<file path="config.mk">
export PLATFORM = ihp-sg13g2
export DESIGN_NAME = rmst_to_fifo_tile_2d
export DESIGN_NICKNAME = d
export VERILOG_FILES = /design/src/rtl/rmst_to_fifo_tile_2d.sv
export SDC_FILE = /design/constraint.sdc
export NUM_CORES = 1
export LEC_CHECK = 0
export BUFFER_PORTS_ARGS = -buffer_cell sg13g2_buf_1
export CAP_MARGIN = 10
export CORE_ASPECT_RATIO = 0.9
export CORE_MARGIN = 20
export CORE_UTILIZATION = 60
export CTS_CLUSTER_DIAMETER = 80
export CTS_CLUSTER_SIZE = 4
export DETAILED_ROUTE_END_ITERATION = 6
export GPL_TIMING_DRIVEN = 0
export PLACE_DENSITY = 0.94
export SKIP_LAST_GASP = 1
export SYNTH_ARGS = -nofsm -noshare
export SYNTH_HDL_FRONTEND = slang
export SYNTH_SLANG_ARGS = --single-unit
</file>
<file path="constraint.sdc">
create_clock -name clk_i -period 4.4 [get_ports clk_i]
set_input_delay 0.44 -clock clk_i [delete_from_list [all_inputs] [get_ports clk_i]]
set_output_delay 0.44 -clock clk_i [all_outputs]
set_load 0.01 [all_outputs]
</file>
<file path="src/rtl/rmst_to_fifo_tile_2d.sv">
// rmst_to_fifo_tile_2d
//   Fetches a 2-D tile through an Avalon-style read master and streams it word
//   by word into a downstream load FIFO. The tile is cfg_row_num rows of
//   cfg_row_len words, with rows cfg_row_stride bytes apart. Bursts are issued
//   only while the downstream path has room for the whole burst (credit based).
//   Each XDW beat is split into WCNT words, lowest word first.
//
// Ports
//   clk_i, rst_ni                 clock, asynchronous active-low reset
//   cfg_*_i                       tile geometry, sampled with load_start_i
//   load_start_i                  one-cycle start request
//   load_busy_o / load_done_o     transfer in progress / one-cycle completion
//   cfg_err_o                     sticky geometry error, cleared by a good start
//   rmst_*_o / rmst_*_i           read-master command and show-ahead beat FIFO
//   out_data_o, out_push_o        registered word and write strobe to load FIFO
//   out_almost_full_i             load FIFO almost full, stalls word emission
//
// Issue FSM
//   state      | meaning
//   IDLE       | waiting for an accepted start
//   ISSUE      | issuing bursts row by row as credits and the read master allow
//   WAIT_DRAIN | all bursts issued, waiting for the last word to be pushed

module rmst_to_fifo_tile_2d #(
  parameter int unsigned CW       = 16,
  parameter int unsigned DW       = 32,
  parameter int unsigned XAW      = 32,
  parameter int unsigned XDW      = 128,
  parameter int unsigned WCNT     = XDW / DW,
  parameter int unsigned BLEN     = 8,
  parameter int unsigned FIFO_CAP = 64
) (
  input  logic            clk_i,
  input  logic            rst_ni,
  input  logic [XAW-1:0]  cfg_base_addr_i,
  input  logic [CW-1:0]   cfg_row_len_i,
  input  logic [CW-1:0]   cfg_row_num_i,
  input  logic [XAW-1:0]  cfg_row_stride_i,
  input  logic            load_start_i,
  output logic            load_busy_o,
  output logic            load_done_o,
  output logic            cfg_err_o,
  output logic            rmst_fixed_location_o,
  output logic [XAW-1:0]  rmst_read_base_o,
  output logic [CW-1:0]   rmst_read_length_o,
  output logic            rmst_go_o,
  input  logic            rmst_done_i,
  output logic            rmst_user_read_buffer_o,
  input  logic [XDW-1:0]  rmst_user_buffer_data_i,
  input  logic            rmst_user_data_available_i,
  output logic [DW-1:0]   out_data_o,
  output logic            out_push_o,
  input  logic            out_almost_full_i
);

  localparam int unsigned IW = (WCNT > 1) ? $clog2(WCNT) : 1;

  typedef enum logic [1:0] {
    IDLE       = 2'd0,
    ISSUE      = 2'd1,
    WAIT_DRAIN = 2'd2
  } state_t;

  state_t         state_q;
  logic [CW-1:0]  len_q;
  logic [CW-1:0]  rows_left_q;
  logic [CW-1:0]  total_q;
  logic [CW-1:0]  rem_q;
  logic [CW-1:0]  outstanding_q, outstanding_d;
  logic [CW-1:0]  pushed_q, pushed_d;
  logic [XAW-1:0] stride_q;
  logic [XAW-1:0] row_addr_q;
  logic [XAW-1:0] addr_q;
  logic           busy_q;
  logic           done_q;
  logic           err_q;
  logic           go_q;

  logic           valid_q;
  logic [IW-1:0]  idx_q;
  logic [XDW-1:0] beat_q;
  logic [DW-1:0]  out_data_q;
  logic           out_push_q;

  logic [CW-1:0]  burst;
  logic [CW-1:0]  burst_bytes;
  logic [CW-1:0]  rem_after;
  logic [CW:0]    credit_need;
  logic [CW-1:0]  total_d;
  logic           start_ok;
  logic           go;
  logic           last_word;
  logic           rd;
  logic           emit;

  // ---------------------------------------------------------------------------
  // Burst sizing and credit check
  // ---------------------------------------------------------------------------
  assign burst       = (rem_q > CW'(BLEN)) ? CW'(BLEN) : rem_q;
  assign burst_bytes = burst * CW'(DW / 8);
  assign rem_after   = rem_q - burst;
  assign credit_need = {1'b0, outstanding_q} + {1'b0, burst};
  assign total_d     = cfg_row_len_i * cfg_row_num_i;

  assign start_ok = (cfg_row_len_i != '0) && (cfg_row_num_i != '0) &&
                    ((cfg_row_len_i % CW'(WCNT)) == '0);

  // The read master needs a cycle to drop rmst_done after a go, so a go is
  // never issued on the cycle directly following another.
  assign go = (state_q == ISSUE) && rmst_done_i && !go_q &&
              (credit_need <= (CW+1)'(FIFO_CAP));

  // A word leaves the path on out_push; a new burst reserves its words up front.
  assign outstanding_d = outstanding_q + (go ? burst : '0) - CW'(out_push_q);
  assign pushed_d      = pushed_q + CW'(out_push_q);

  // ---------------------------------------------------------------------------
  // Issue FSM
  // ---------------------------------------------------------------------------
  always_ff @(posedge clk_i or negedge rst_ni) begin
    if (!rst_ni) begin
      state_q       <= IDLE;
      len_q         <= '0;
      rows_left_q   <= '0;
      total_q       <= '0;
      rem_q         <= '0;
      outstanding_q <= '0;
      pushed_q      <= '0;
      stride_q      <= '0;
      row_addr_q    <= '0;
      addr_q        <= '0;
      busy_q        <= 1'b0;
      done_q        <= 1'b0;
      err_q         <= 1'b0;
      go_q          <= 1'b0;
    end else begin
      go_q          <= go;
      done_q        <= 1'b0;
      outstanding_q <= outstanding_d;
      pushed_q      <= pushed_d;

      case (state_q)
        IDLE: begin
          if (load_start_i) begin
            if (start_ok) begin
              len_q       <= cfg_row_len_i;
              rows_left_q <= cfg_row_num_i - CW'(1);
              total_q     <= total_d;
              stride_q    <= cfg_row_stride_i;
              row_addr_q  <= cfg_base_addr_i;
              addr_q      <= cfg_base_addr_i;
              rem_q       <= cfg_row_len_i;
              pushed_q    <= '0;
              err_q       <= 1'b0;
              busy_q      <= 1'b1;
              state_q     <= ISSUE;
            end else begin
              err_q <= 1'b1;
            end
          end
        end

        ISSUE: begin
          if (go) begin
            if (rem_after == '0) begin
              if (rows_left_q != '0) begin
                row_addr_q  <= row_addr_q + stride_q;
                addr_q      <= row_addr_q + stride_q;
                rem_q       <= len_q;
                rows_left_q <= rows_left_q - CW'(1);
              end else begin
                rem_q   <= '0;
                state_q <= WAIT_DRAIN;
              end
            end else begin
              addr_q <= addr_q + XAW'(burst_bytes);
              rem_q  <= rem_after;
            end
          end
        end

        WAIT_DRAIN: begin
          // Count the push happening this cycle so done follows the last push
          // by exactly one cycle.
          if (pushed_d == total_q) begin
            done_q  <= 1'b1;
            busy_q  <= 1'b0;
            state_q <= IDLE;
          end
        end

        default: state_q <= IDLE;
      endcase
    end
  end

  // ---------------------------------------------------------------------------
  // Beat unpack
  // ---------------------------------------------------------------------------
  assign last_word = (idx_q == IW'(WCNT - 1));
  assign emit      = valid_q && !out_almost_full_i;
  // Gated by reset so the pop strobe is quiet while the block is held in reset.
  assign rd        = rst_ni && rmst_user_data_available_i &&
                     (!valid_q || (last_word && !out_almost_full_i));

  always_ff @(posedge clk_i or negedge rst_ni) begin
    if (!rst_ni) begin
      valid_q    <= 1'b0;
      idx_q      <= '0;
      beat_q     <= '0;
      out_data_q <= '0;
      out_push_q <= 1'b0;
    end else begin
      out_push_q <= emit;
      if (emit) begin
        out_data_q <= beat_q[int'(idx_q) * DW +: DW];
      end

      if (rd) begin
        beat_q  <= rmst_user_buffer_data_i;
        valid_q <= 1'b1;
        idx_q   <= '0;
      end else if (emit) begin
        if (last_word) begin
          valid_q <= 1'b0;
          idx_q   <= '0;
        end else begin
          idx_q <= idx_q + IW'(1);
        end
      end
    end
  end

  // ---------------------------------------------------------------------------
  // Outputs
  // ---------------------------------------------------------------------------
  assign load_busy_o             = busy_q;
  assign load_done_o             = done_q;
  assign cfg_err_o               = err_q;
  assign rmst_fixed_location_o   = 1'b0;
  assign rmst_read_base_o        = addr_q;
  assign rmst_read_length_o      = burst_bytes;
  assign rmst_go_o               = go;
  assign rmst_user_read_buffer_o = rd;
  assign out_data_o              = out_data_q;
  assign out_push_o              = out_push_q;

endmodule
</file>
==> flow_summary.toml, run 1 <==
[synth]
yosysUniqueCellTypes = 38
ys_top_cells_by_count = "dfrbpq_1 (362), nand2_1 (311), o21ai_1 (286)"
yosysMostFrequentCell = "dfrbpq_1"
avgSynthCellArea_um2 = 15.5
ys_ff_latch = 362
yosysWarnings = 1
yosysTopAreaCell = "dfrbpq_1"
synth-main-ff-cell = "dfrbpq_1"
synth_seq_area_share_pct = 39.6
syn-cell-area_um2 = 44800
netlist.area_leader.share_pct = 39.6
synthTopCellsByArea = "dfrbpq_1 (40%), mux2_1 (9.2%), xnor2_1 (7.7%), o21ai_1 (5.8%), nand2_1 (5.0%)"
synth_cells = 2891

[timing]
slew_viol_final = 0
timing.final.ws_setup_ps = 303
hold_viol = 0
slew_headroom_pct = 78.7
finalSetupViolations = 0
skew_ps = 8.95
period_share_pct = 93.1
worstMarginPinSlew_ps = 535
fmax_mhz = 244
min_period_ps = 4100
drv_fanout = 1
rsz0062_at_grt = "false"

[route]
wl_metal3_mm = 50.3
via_per_inst = 7.25
drt-metal2-wl_mm = 58.2
drc = 0
vias = 25300
firstDrtPassIters = 5
metal4_wirelength_mm = 17.4
ant_nets = 0
drt_iter0_drc = 2804
avgRoutedWirePerCell_um = 36.6
routed_wl_mm = 128

[hold_path]
holdCritPathClass = "flop to flop"

[global_route]
grt_max_degree = 17
grt_overflow_total = 0
globalRouteTotalUtil_pct = 16.3
grt_pass1_wl_mm = 185
grt_pass1_vias = 23800
antenna_found_initial = 0

[die]
die_area_um2 = 98200
coreArea_um2 = 72800
die_w_um = 328
ios = 317
row_count = 67
fp.dieH_um = 299
start_util_pct = 61.5
nWellTaps = 0

[clock_tree]
cts_buffers = 109
clk_pin_slew_ps = 20
cts_tree = "done"
clkLatencyLatePin_ps = 320
cts_resized = 0
hold_buffers = 0
postCtsSetupBuffers = 0
clockBufferDepth = 3
numClockSinks = 362
ctsHtreeMaxLevel = 4
root_buffer = "buf_16"

[power]
vdd_drop_max_v = 0.00943
p_leak_nw = 1690
power_w = 0.0161
p_per_area_nw_per_um2 = 301

[final_layout]
area_growth_pct = 19.4
fin_util_pct = 73.5
nNetsFinal = 3719
insertedDiodeCount = 0
layout-drive-gt1-share_pct = 4.72

[outcome]
status = "finished, violations left"
violations = "max-fanout violations"

[setup_path]
worstPathMaxFanout = 8
criticalPathCategory = "flop to flop"
worst_ep_required_time_ps = 4600
crit_path_start_kind = "flop"
critPathCaptureType = "flop"
worstPathArrival_ps = 4300

[placed_design]
post-place-ws_ps = 338
dp_hpwl_mm = 92.1
port_buffers = 279
place.gp.congestion = 0.527

[run]
cap_violations = 0
[report_power, final]
part	switching, W	internal, W
combinational	0.00250	0.00215
clock	0.00142	0.00372
sequential	0.000454	0.00584
[placed cells by master, fill, tap and decap left out, types with 32 or more instances in the layout]
cell type  netlist  routed
buf_1          279     752
dfrbpq_1       362     362
nand2_1        311     311
o21ai_1        286     286
xnor2_1        238     238
mux2_1         226     226
a21oi_1        187     187
nor2_1         185     185
buf_16           1     114
xor2_1         100     100
inv_1           86      88
and2_1          80      80
nor3_1          68      68
a21o_1          56      56
nand3_1         52      52
nand2b_1        50      50
or2_1           44      44
a221oi_1        40      40
a22oi_1         39      39
nor4_1          32      32
mux4_1          32      32
[flip-flops by register name (all words and copies together) (netlist names), 2 cells and up]
register / count
row_addr_q: 32
state_q: 2
len_q: 16
beat_q: 128
rmst_read_base_o: 32
total_q: 16
stride_q: 32
pushed_q: 16
rows_left_q: 16
idx_q: 2
outstanding_q: 16
out_data_o: 32
rem_q: 16
[per-layer routing]
| metal | up-vias | GRT usage (%) | part of all wire [%] |
|---|---|---|---|
| Metal1 | 11300 | - | - |
| Metal2 | 11600 | 39.8 | 46 |
| Metal3 | 2179 | 23.6 | 39 |
| Metal4 | 210 | 3.81 | 14 |
| Metal5 | - | 0.230 | 1.5 |
[metrics by stage]
stage,setup TNS [ps],area (um2),cells,hold WS (ps)
after detailed placement,0,48300,3378,268
after global routing,0,53500,3495,251
after floorplan,0,44900,2903,255
final,0,53500,3495,276
after CTS,0,53500,3495,243
after global placement,-2307080,46900,3182,265
[path summary, 6_finish.rpt]
check	depth (start not counted)	to	slack, ps	startpoint
setup / recovery	25	row_addr_q[12]$_DFFE_PN0P_	300	rem_q[4]$_DFFE_PN0P_
hold / removal	1	outstanding_q[10]$_DFF_PN0_	280	outstanding_q[10]$_DFF_PN0_
setup reg to reg	25	row_addr_q[12]$_DFFE_PN0P_	300	rem_q[4]$_DFFE_PN0P_
hold reg to reg	1	outstanding_q[10]$_DFF_PN0_	280	outstanding_q[10]$_DFF_PN0_
max in group asynchronous	7	beat_q[117]$_DFFE_PN0P_	2870	rst_ni
min in group asynchronous	3	rows_left_q[10]$_DFFE_PN0P_	680	rst_ni
[worst max-delay path, stage by stage, from the launching register on]
cell and delay (ps):
dfrbpq_1 170, buf_4 80, nor4_1 260, and4_1 240, buf_2 150, inv_1 60, buf_2 90, buf_1 140
nor4_1 170, a21o_1 110, a22oi_1 90, nor4_1 160, a21oi_1 100, nor2_1 70, buf_1 210, o21ai_1 110
buf_1 170, or2_1 160, buf_1 160, nor2_1 110, buf_1 190, buf_2 170, buf_2 190, buf_1 200
buf_2 210, mux2_1 190
[cell families after synthesis]
group / share of synthesized area (%)
buffers and inverters: 6.73
AO/OA/AOI/OAI: 13.5
flip-flops: 39.6
other: 0.0162
XOR/XNOR: 11.0
AND/OR/NAND/NOR: 17.2
multiplexers: 12.0
[final cells by class]
cell class / instances / area, um2
tie cells: 13 / 94.3
clock buffers: 113 / 5130
multi-input cells: 2125 / 24000
flip-flops and latches: 362 / 17700
plain buffers: 317 / 2550
clock inverters: 4 / 25.4
inverters: 86 / 468
fillers: 2826 / 19300
repair buffers: 475 / 3450
No activity file was read; power rests on OpenSTA's default activity.
==> run 2, diff against run 1 <==
CORE_MARGIN = unset   (was 20)
clock period = 3.84 ns   (was 4.4 ns; I/O delays follow)
==> flow_summary.toml, run 2 (synthesis results as in run 1) <==
[setup_path]
slowest_delay_ps = 320
worstPathArrival_ps = 3880
worst_ep_required_time_ps = 4040
critPathCaptureType = "flop"
crit_chain = "buf_4 -> buf_4 -> buf_1 -> buf_2 -> buf_1 -> a221oi_1 -> nor4_1 -> xnor2_1 -> nor2_1 -> xnor2_1 -> and3_2 -> buf_8 -> o21ai_1 -> a221oi_1 -> a21oi_2 -> a221oi_1 -> o21ai_1 -> buf_4 -> a22oi_1 -> o21ai_1 -> a21o_1 -> a21oi_2 -> xor2_1 -> mux2_1"
worstPathMaxFanout = 8
slowest_stage = "xnor2_1"
crit_path_start_kind = "primary input"
criticalPathCategory = "primary input to flop"

[clock_tree]
clkLatencyLatePin_ps = 330
clk_pin_slew_ps = 20
root_buffer = "buf_16"
cts_buffers = 109
clockBufferDepth = 3
ctsHtreeMaxLevel = 4
cts_tree = "done"
numClockSinks = 362
hold_buffers = 0

[global_route]
grt_pass1_wl_mm = 174
grtUsagemetal4_pct = 2.03
globalRouteTotalUtil_pct = 15.7
use_metal2_pct = 39.1
grt_pass1_vias = 23100
grt-busiest-layer = "Metal2"
grt_max_degree = 17
grt.metal3_usage_pct = 23.1
antenna_found_initial = 0
grt_overflow_total = 0

[placed_design]
post-place-cells = 3375
dp_hpwl_mm = 89.7
placed_area_um2 = 48300
place.gp.congestion = 0.555
port_buffers = 279
post-place-ws_ps = -151

[final_layout]
layout-drive-gt1-share_pct = 5.20
layout_common_cells = "buf_1 (741), dfrbpq_1 (362), nand2_1 (311)"
nNetsFinal = 3721
largest-register = "beat_q"
mostFrequentLayoutCell = "buf_1"
final_area_um2 = 53600
area_growth_pct = 19.6
largest_register_ffs = 128
n_fill_cell = 3013
insertedDiodeCount = 0
fin_cells = 3497

[timing]
period_share_pct = 95.7
slew_headroom_pct = 80.5
slew_viol_final = 0
min_period_ps = 3680
timing.final.ws_setup_ps = 164
drv_fanout = 1
finalSetupViolations = 0
skew_ps = 12.0
fmax_mhz = 272
worstMarginPinSlew_ps = 490
hold_viol = 0

[route]
metal4_wirelength_mm = 13.2
avgRoutedWirePerCell_um = 33.7
drt-metal2-wl_mm = 55.7
drt_iter0_drc = 2954
routed_wl_mm = 118
drc = 0
via_per_inst = 7.03
vias = 24600
firstDrtPassIters = 5
ant_nets = 0
wl_metal3_mm = 47.6

[die]
start_util_pct = 60.6
die_area_um2 = 95000
nWellTaps = 0
die_w_um = 323
coreArea_um2 = 73900
row_count = 68
fp.dieH_um = 294
ios = 317

[power]
p_per_area_nw_per_um2 = 341
p_leak_nw = 1730
vdd_drop_max_v = 0.00727

[hold_path]
holdCritPathClass = "primary input to flop"

[outcome]
status = "finished, violations left"
violations = "max-fanout violations"

[run]
cap_violations = 0
## run 2: cell count changes in the layout (fill, tap and decap cells not counted), sizes merged
cell	change
buf	+2
## run 2: final timing paths
| kind | from | depth (start not counted) | to | slack [ps] |
|---|---|---|---|---|
| worst max-delay path | cfg_row_len_i[2] | 24 | total_q[15]$_DFFE_PN0P_ | 160 |
| worst min-delay path | cfg_row_stride_i[23] | 3 | stride_q[23]$_DFFE_PN0P_ | 220 |
| worst max register to register | rem_q[4]$_DFFE_PN0P_ | 25 | row_addr_q[12]$_DFFE_PN0P_ | 180 |
| worst min register to register | len_q[1]$_DFFE_PN0P_ | 1 | len_q[1]$_DFFE_PN0P_ | 280 |
| max in group asynchronous | rst_ni | 6 | stride_q[19]$_DFFE_PN0P_ | 2260 |
| min in group asynchronous | rst_ni | 2 | rows_left_q[11]$_DFFE_PN0P_ | 660 |
## run 2: repair_timing
| item | CTS | global route |
|---|---|---|
| endpoints found under the setup margin | 7 | 60 |
| setup buffers | 0 | 6 |
| gates resized for setup | 2 | 19 |
| pin swaps | 0 | 6 |
## run 2: final cells by class
type                            instances  area (um2)  share of cell area, %
Clock inverter                          4        25.4                 0.0474
Sequential cell                       362       17700                   33.1
Timing Repair Buffer                  478        3500                   6.54
Inverter                               86         468                  0.874
Buffer                                316        2550                   4.75
Tie cell                               13        94.3                  0.176
Multi-Input combinational cell       2125       24100                   45.0
Clock buffer                          113        5130                   9.57
## run 2: report_power, final
part | internal [W] | total (W) | switching [W]
clock network | 0.00426 | 0.00584 | 0.00158
logic | 0.00248 | 0.00524 | 0.00276
registers | 0.00669 | 0.00718 | 0.000490
total | 0.0134 | 0.0183 | 0.00483
## run 2: worst max-delay path, delay by kind of cell
kind	cells	cell delay, ps
AOI/OAI and AO/OA	10	1400
buffers and inverters	7	850
xor gates and xnor gates	3	610
and+or+nand+nor	3	490
muxes	1	130
## run 2: metal layers
metal	up-vias	part of all wire [%]
Metal5	-	1.3
Metal4	149	11
Metal3	1915	40
Metal2	11200	47
Metal1	11300	-
## run 2: through the flow
step           TNS [ps]  hold slack, ps  utilization [%]  total power, W
2_1_floorplan         0             255                -          0.0109
3_3_place_gp   -2523480             267             63.5          0.0120
3_5_place_dp       -366             269             65.4          0.0122
4_1_cts               0             176             72.3          0.0181
5_1_grt           -18.0             133             72.5          0.0189
6_report              0             223             72.5          0.0183
==> run 3, diff against run 2 <==
PLACE_DENSITY = 0.8   (was 0.94)
==> flow_summary.toml, run 3 (synthesis results as in run 1) <==
[final_layout]
nNetsFinal = 3726
fin_cells = 3500
largest-register = "beat_q"
insertedDiodeCount = 0
layout-drive-gt1-share_pct = 5.29
largest_register_ffs = 128
mostFrequentLayoutCell = "buf_1"
multi_input_area_um2 = 24100
layout_common_cells = "buf_1 (744), dfrbpq_1 (362), nand2_1 (311)"
regArea_um2 = 17700
area_growth_pct = 19.7
final_area_um2 = 53600
n_fill_cell = 3137
fin_util_pct = 72.5

[setup_path]
worstPathMaxFanout = 8
worst_ep_required_time_ps = 4030
r2r_cells = 25
worstPathArrival_ps = 3920
crit_path_start_kind = "primary input"
criticalPathCategory = "primary input to flop"
critPathCaptureType = "flop"

[power]
sequentialPowerShare_pct = 39.2
comb_power_share_pct = 28.9
p_int_w = 0.0134
vdd_drop_max_v = 0.00515
p_per_area_nw_per_um2 = 341
p_leak_nw = 1700
swShare_pct = 26.7
pwr-share-clk_pct = 31.9
switchingPower_w = 0.00489

[route]
metal4_wirelength_mm = 12.3
routed_wl_mm = 121
avgRoutedWirePerCell_um = 34.6
ant_nets = 0
wl_metal3_mm = 49.9
drt_iter0_drc = 2227
drc = 2
vias = 24500
firstDrtPassIters = 7
via_per_inst = 6.99
drt-metal2-wl_mm = 58.1

[clock_tree]
cts_tree = "done"
clockBufferDepth = 3
cts_buffers = 108
hold_buffers = 0
clk_pin_slew_ps = 20
numClockSinks = 362
root_buffer = "buf_16"
clkLatencyLatePin_ps = 350
ctsHtreeMaxLevel = 4

[timing]
slew_headroom_pct = 80.2
drv_fanout = 1
holdWs_ps = 204
skew_ps = 40.7
slew_viol_final = 0
rsz0062_at_grt = "true"
finalSetupViolations = 0
worstMarginPinSlew_ps = 497
hold_viol = 0
timing.final.ws_setup_ps = 109
fmax_mhz = 268
min_period_ps = 3730
period_share_pct = 97.2

[outcome]
status = "finished, violations left"
violations = "design-rule violations, max-fanout violations"

[die]
die_area_um2 = 95000
row_count = 68
die_w_um = 323
fp.dieH_um = 294
coreArea_um2 = 73900
ios = 317
start_util_pct = 60.6
nWellTaps = 0

[placed_design]
post-place-ws_ps = -293
dp_hpwl_mm = 91.4
port_buffers = 279
placed_area_um2 = 48300
post-place-cells = 3379
place.gp.congestion = 0.530

[global_route]
grt_pass1_vias = 23200
grt_overflow_total = 0
grt_max_degree = 17
antenna_found_initial = 0
globalRouteTotalUtil_pct = 16.1
grt_pass1_wl_mm = 178

[hold_path]
holdPathStages = 3
holdCritPathClass = "primary input to flop"

[run]
cap_violations = 0
==> run 3: power by group through the flow <==
stage / Combinational [W] / Clock (W) / Sequential, W
2_1_floorplan: 0.00382 / 0 / 0.00704
3_3_place_gp: 0.00477 / 0 / 0.00726
3_5_place_dp: 0.00509 / 0 / 0.00715
4_1_cts: 0.00519 / 0.00583 / 0.00717
5_1_grt: 0.00572 / 0.00600 / 0.00725
6_report: 0.00528 / 0.00584 / 0.00718
==> run 3: area by class of cell <==
| class | count | area share (%) |
|---|---|---|
| timing repair buffer | 483 | 6.60 |
| clock buffer | 113 | 9.56 |
| inverter | 86 | 0.873 |
| clock inverter | 1 | 0.0135 |
| buffer | 317 | 4.76 |
| tie | 13 | 0.176 |
| sequential | 362 | 33.1 |
| multi-input combinational | 2125 | 44.9 |
==> run 3: stage by stage <==
stage	total power (W)	TNS, ps
2_1_floorplan	0.0109	0
3_3_place_gp	0.0120	-2540250
3_5_place_dp	0.0122	-882
4_1_cts	0.0182	0
5_1_grt	0.0190	-74.7
6_report	0.0183	0
==> run 3: repair_timing <==
action / 4_1_cts / 5_1_grt
pin swaps: 0 / 8
setup endpoints to repair: 12 / 43
setup buffers: 0 / 7
cloned: 0 / 0
gates resized for setup: 3 / 21
==> run 3: critical path, stage by stage <==
cell	delay [ps]
buf_4	70
buf_4	90
buf_2	140
buf_2	130
buf_1	210
nand4_1	180
nand2_1	60
and2_1	90
buf_1	140
a22oi_1	90
a221oi_1	190
xnor2_1	200
xnor2_1	210
xor2_1	170
xnor2_1	130
buf_1	160
xor2_1	190
xnor2_1	150
nand2_1	90
a22oi_1	160
o21ai_1	140
a21o_1	150
a21oi_2	70
xor2_1	160
mux2_1	120
==> run 3: worst paths after layout <==
kind                                 startpoint                         end  slack (ps)
setup / recovery               cfg_row_len_i[2]     total_q[15]$_DFFE_PN0P_         110
hold / removal             cfg_row_stride_i[16]    stride_q[16]$_DFFE_PN0P_         200
setup reg to reg           rem_q[8]$_DFFE_PN0P_  row_addr_q[12]$_DFFE_PN0P_         230
hold reg to reg            len_q[0]$_DFFE_PN0P_        len_q[0]$_DFFE_PN0P_         270
max in group asynchronous                rst_ni      beat_q[35]$_DFFE_PN0P_        2350
min in group asynchronous                rst_ni  outstanding_q[3]$_DFF_PN0_         690
==> run 3: metal layers <==
metal   vias to the layer above  global-route usage, %  share of wire (%)
Metal1                    11300                      -                  -
Metal2                    11400                   39.9                 48
Metal3                     1679                   24.1                 41
Metal4                       84                   2.09                 10
Metal5                        -                  0.182               0.73
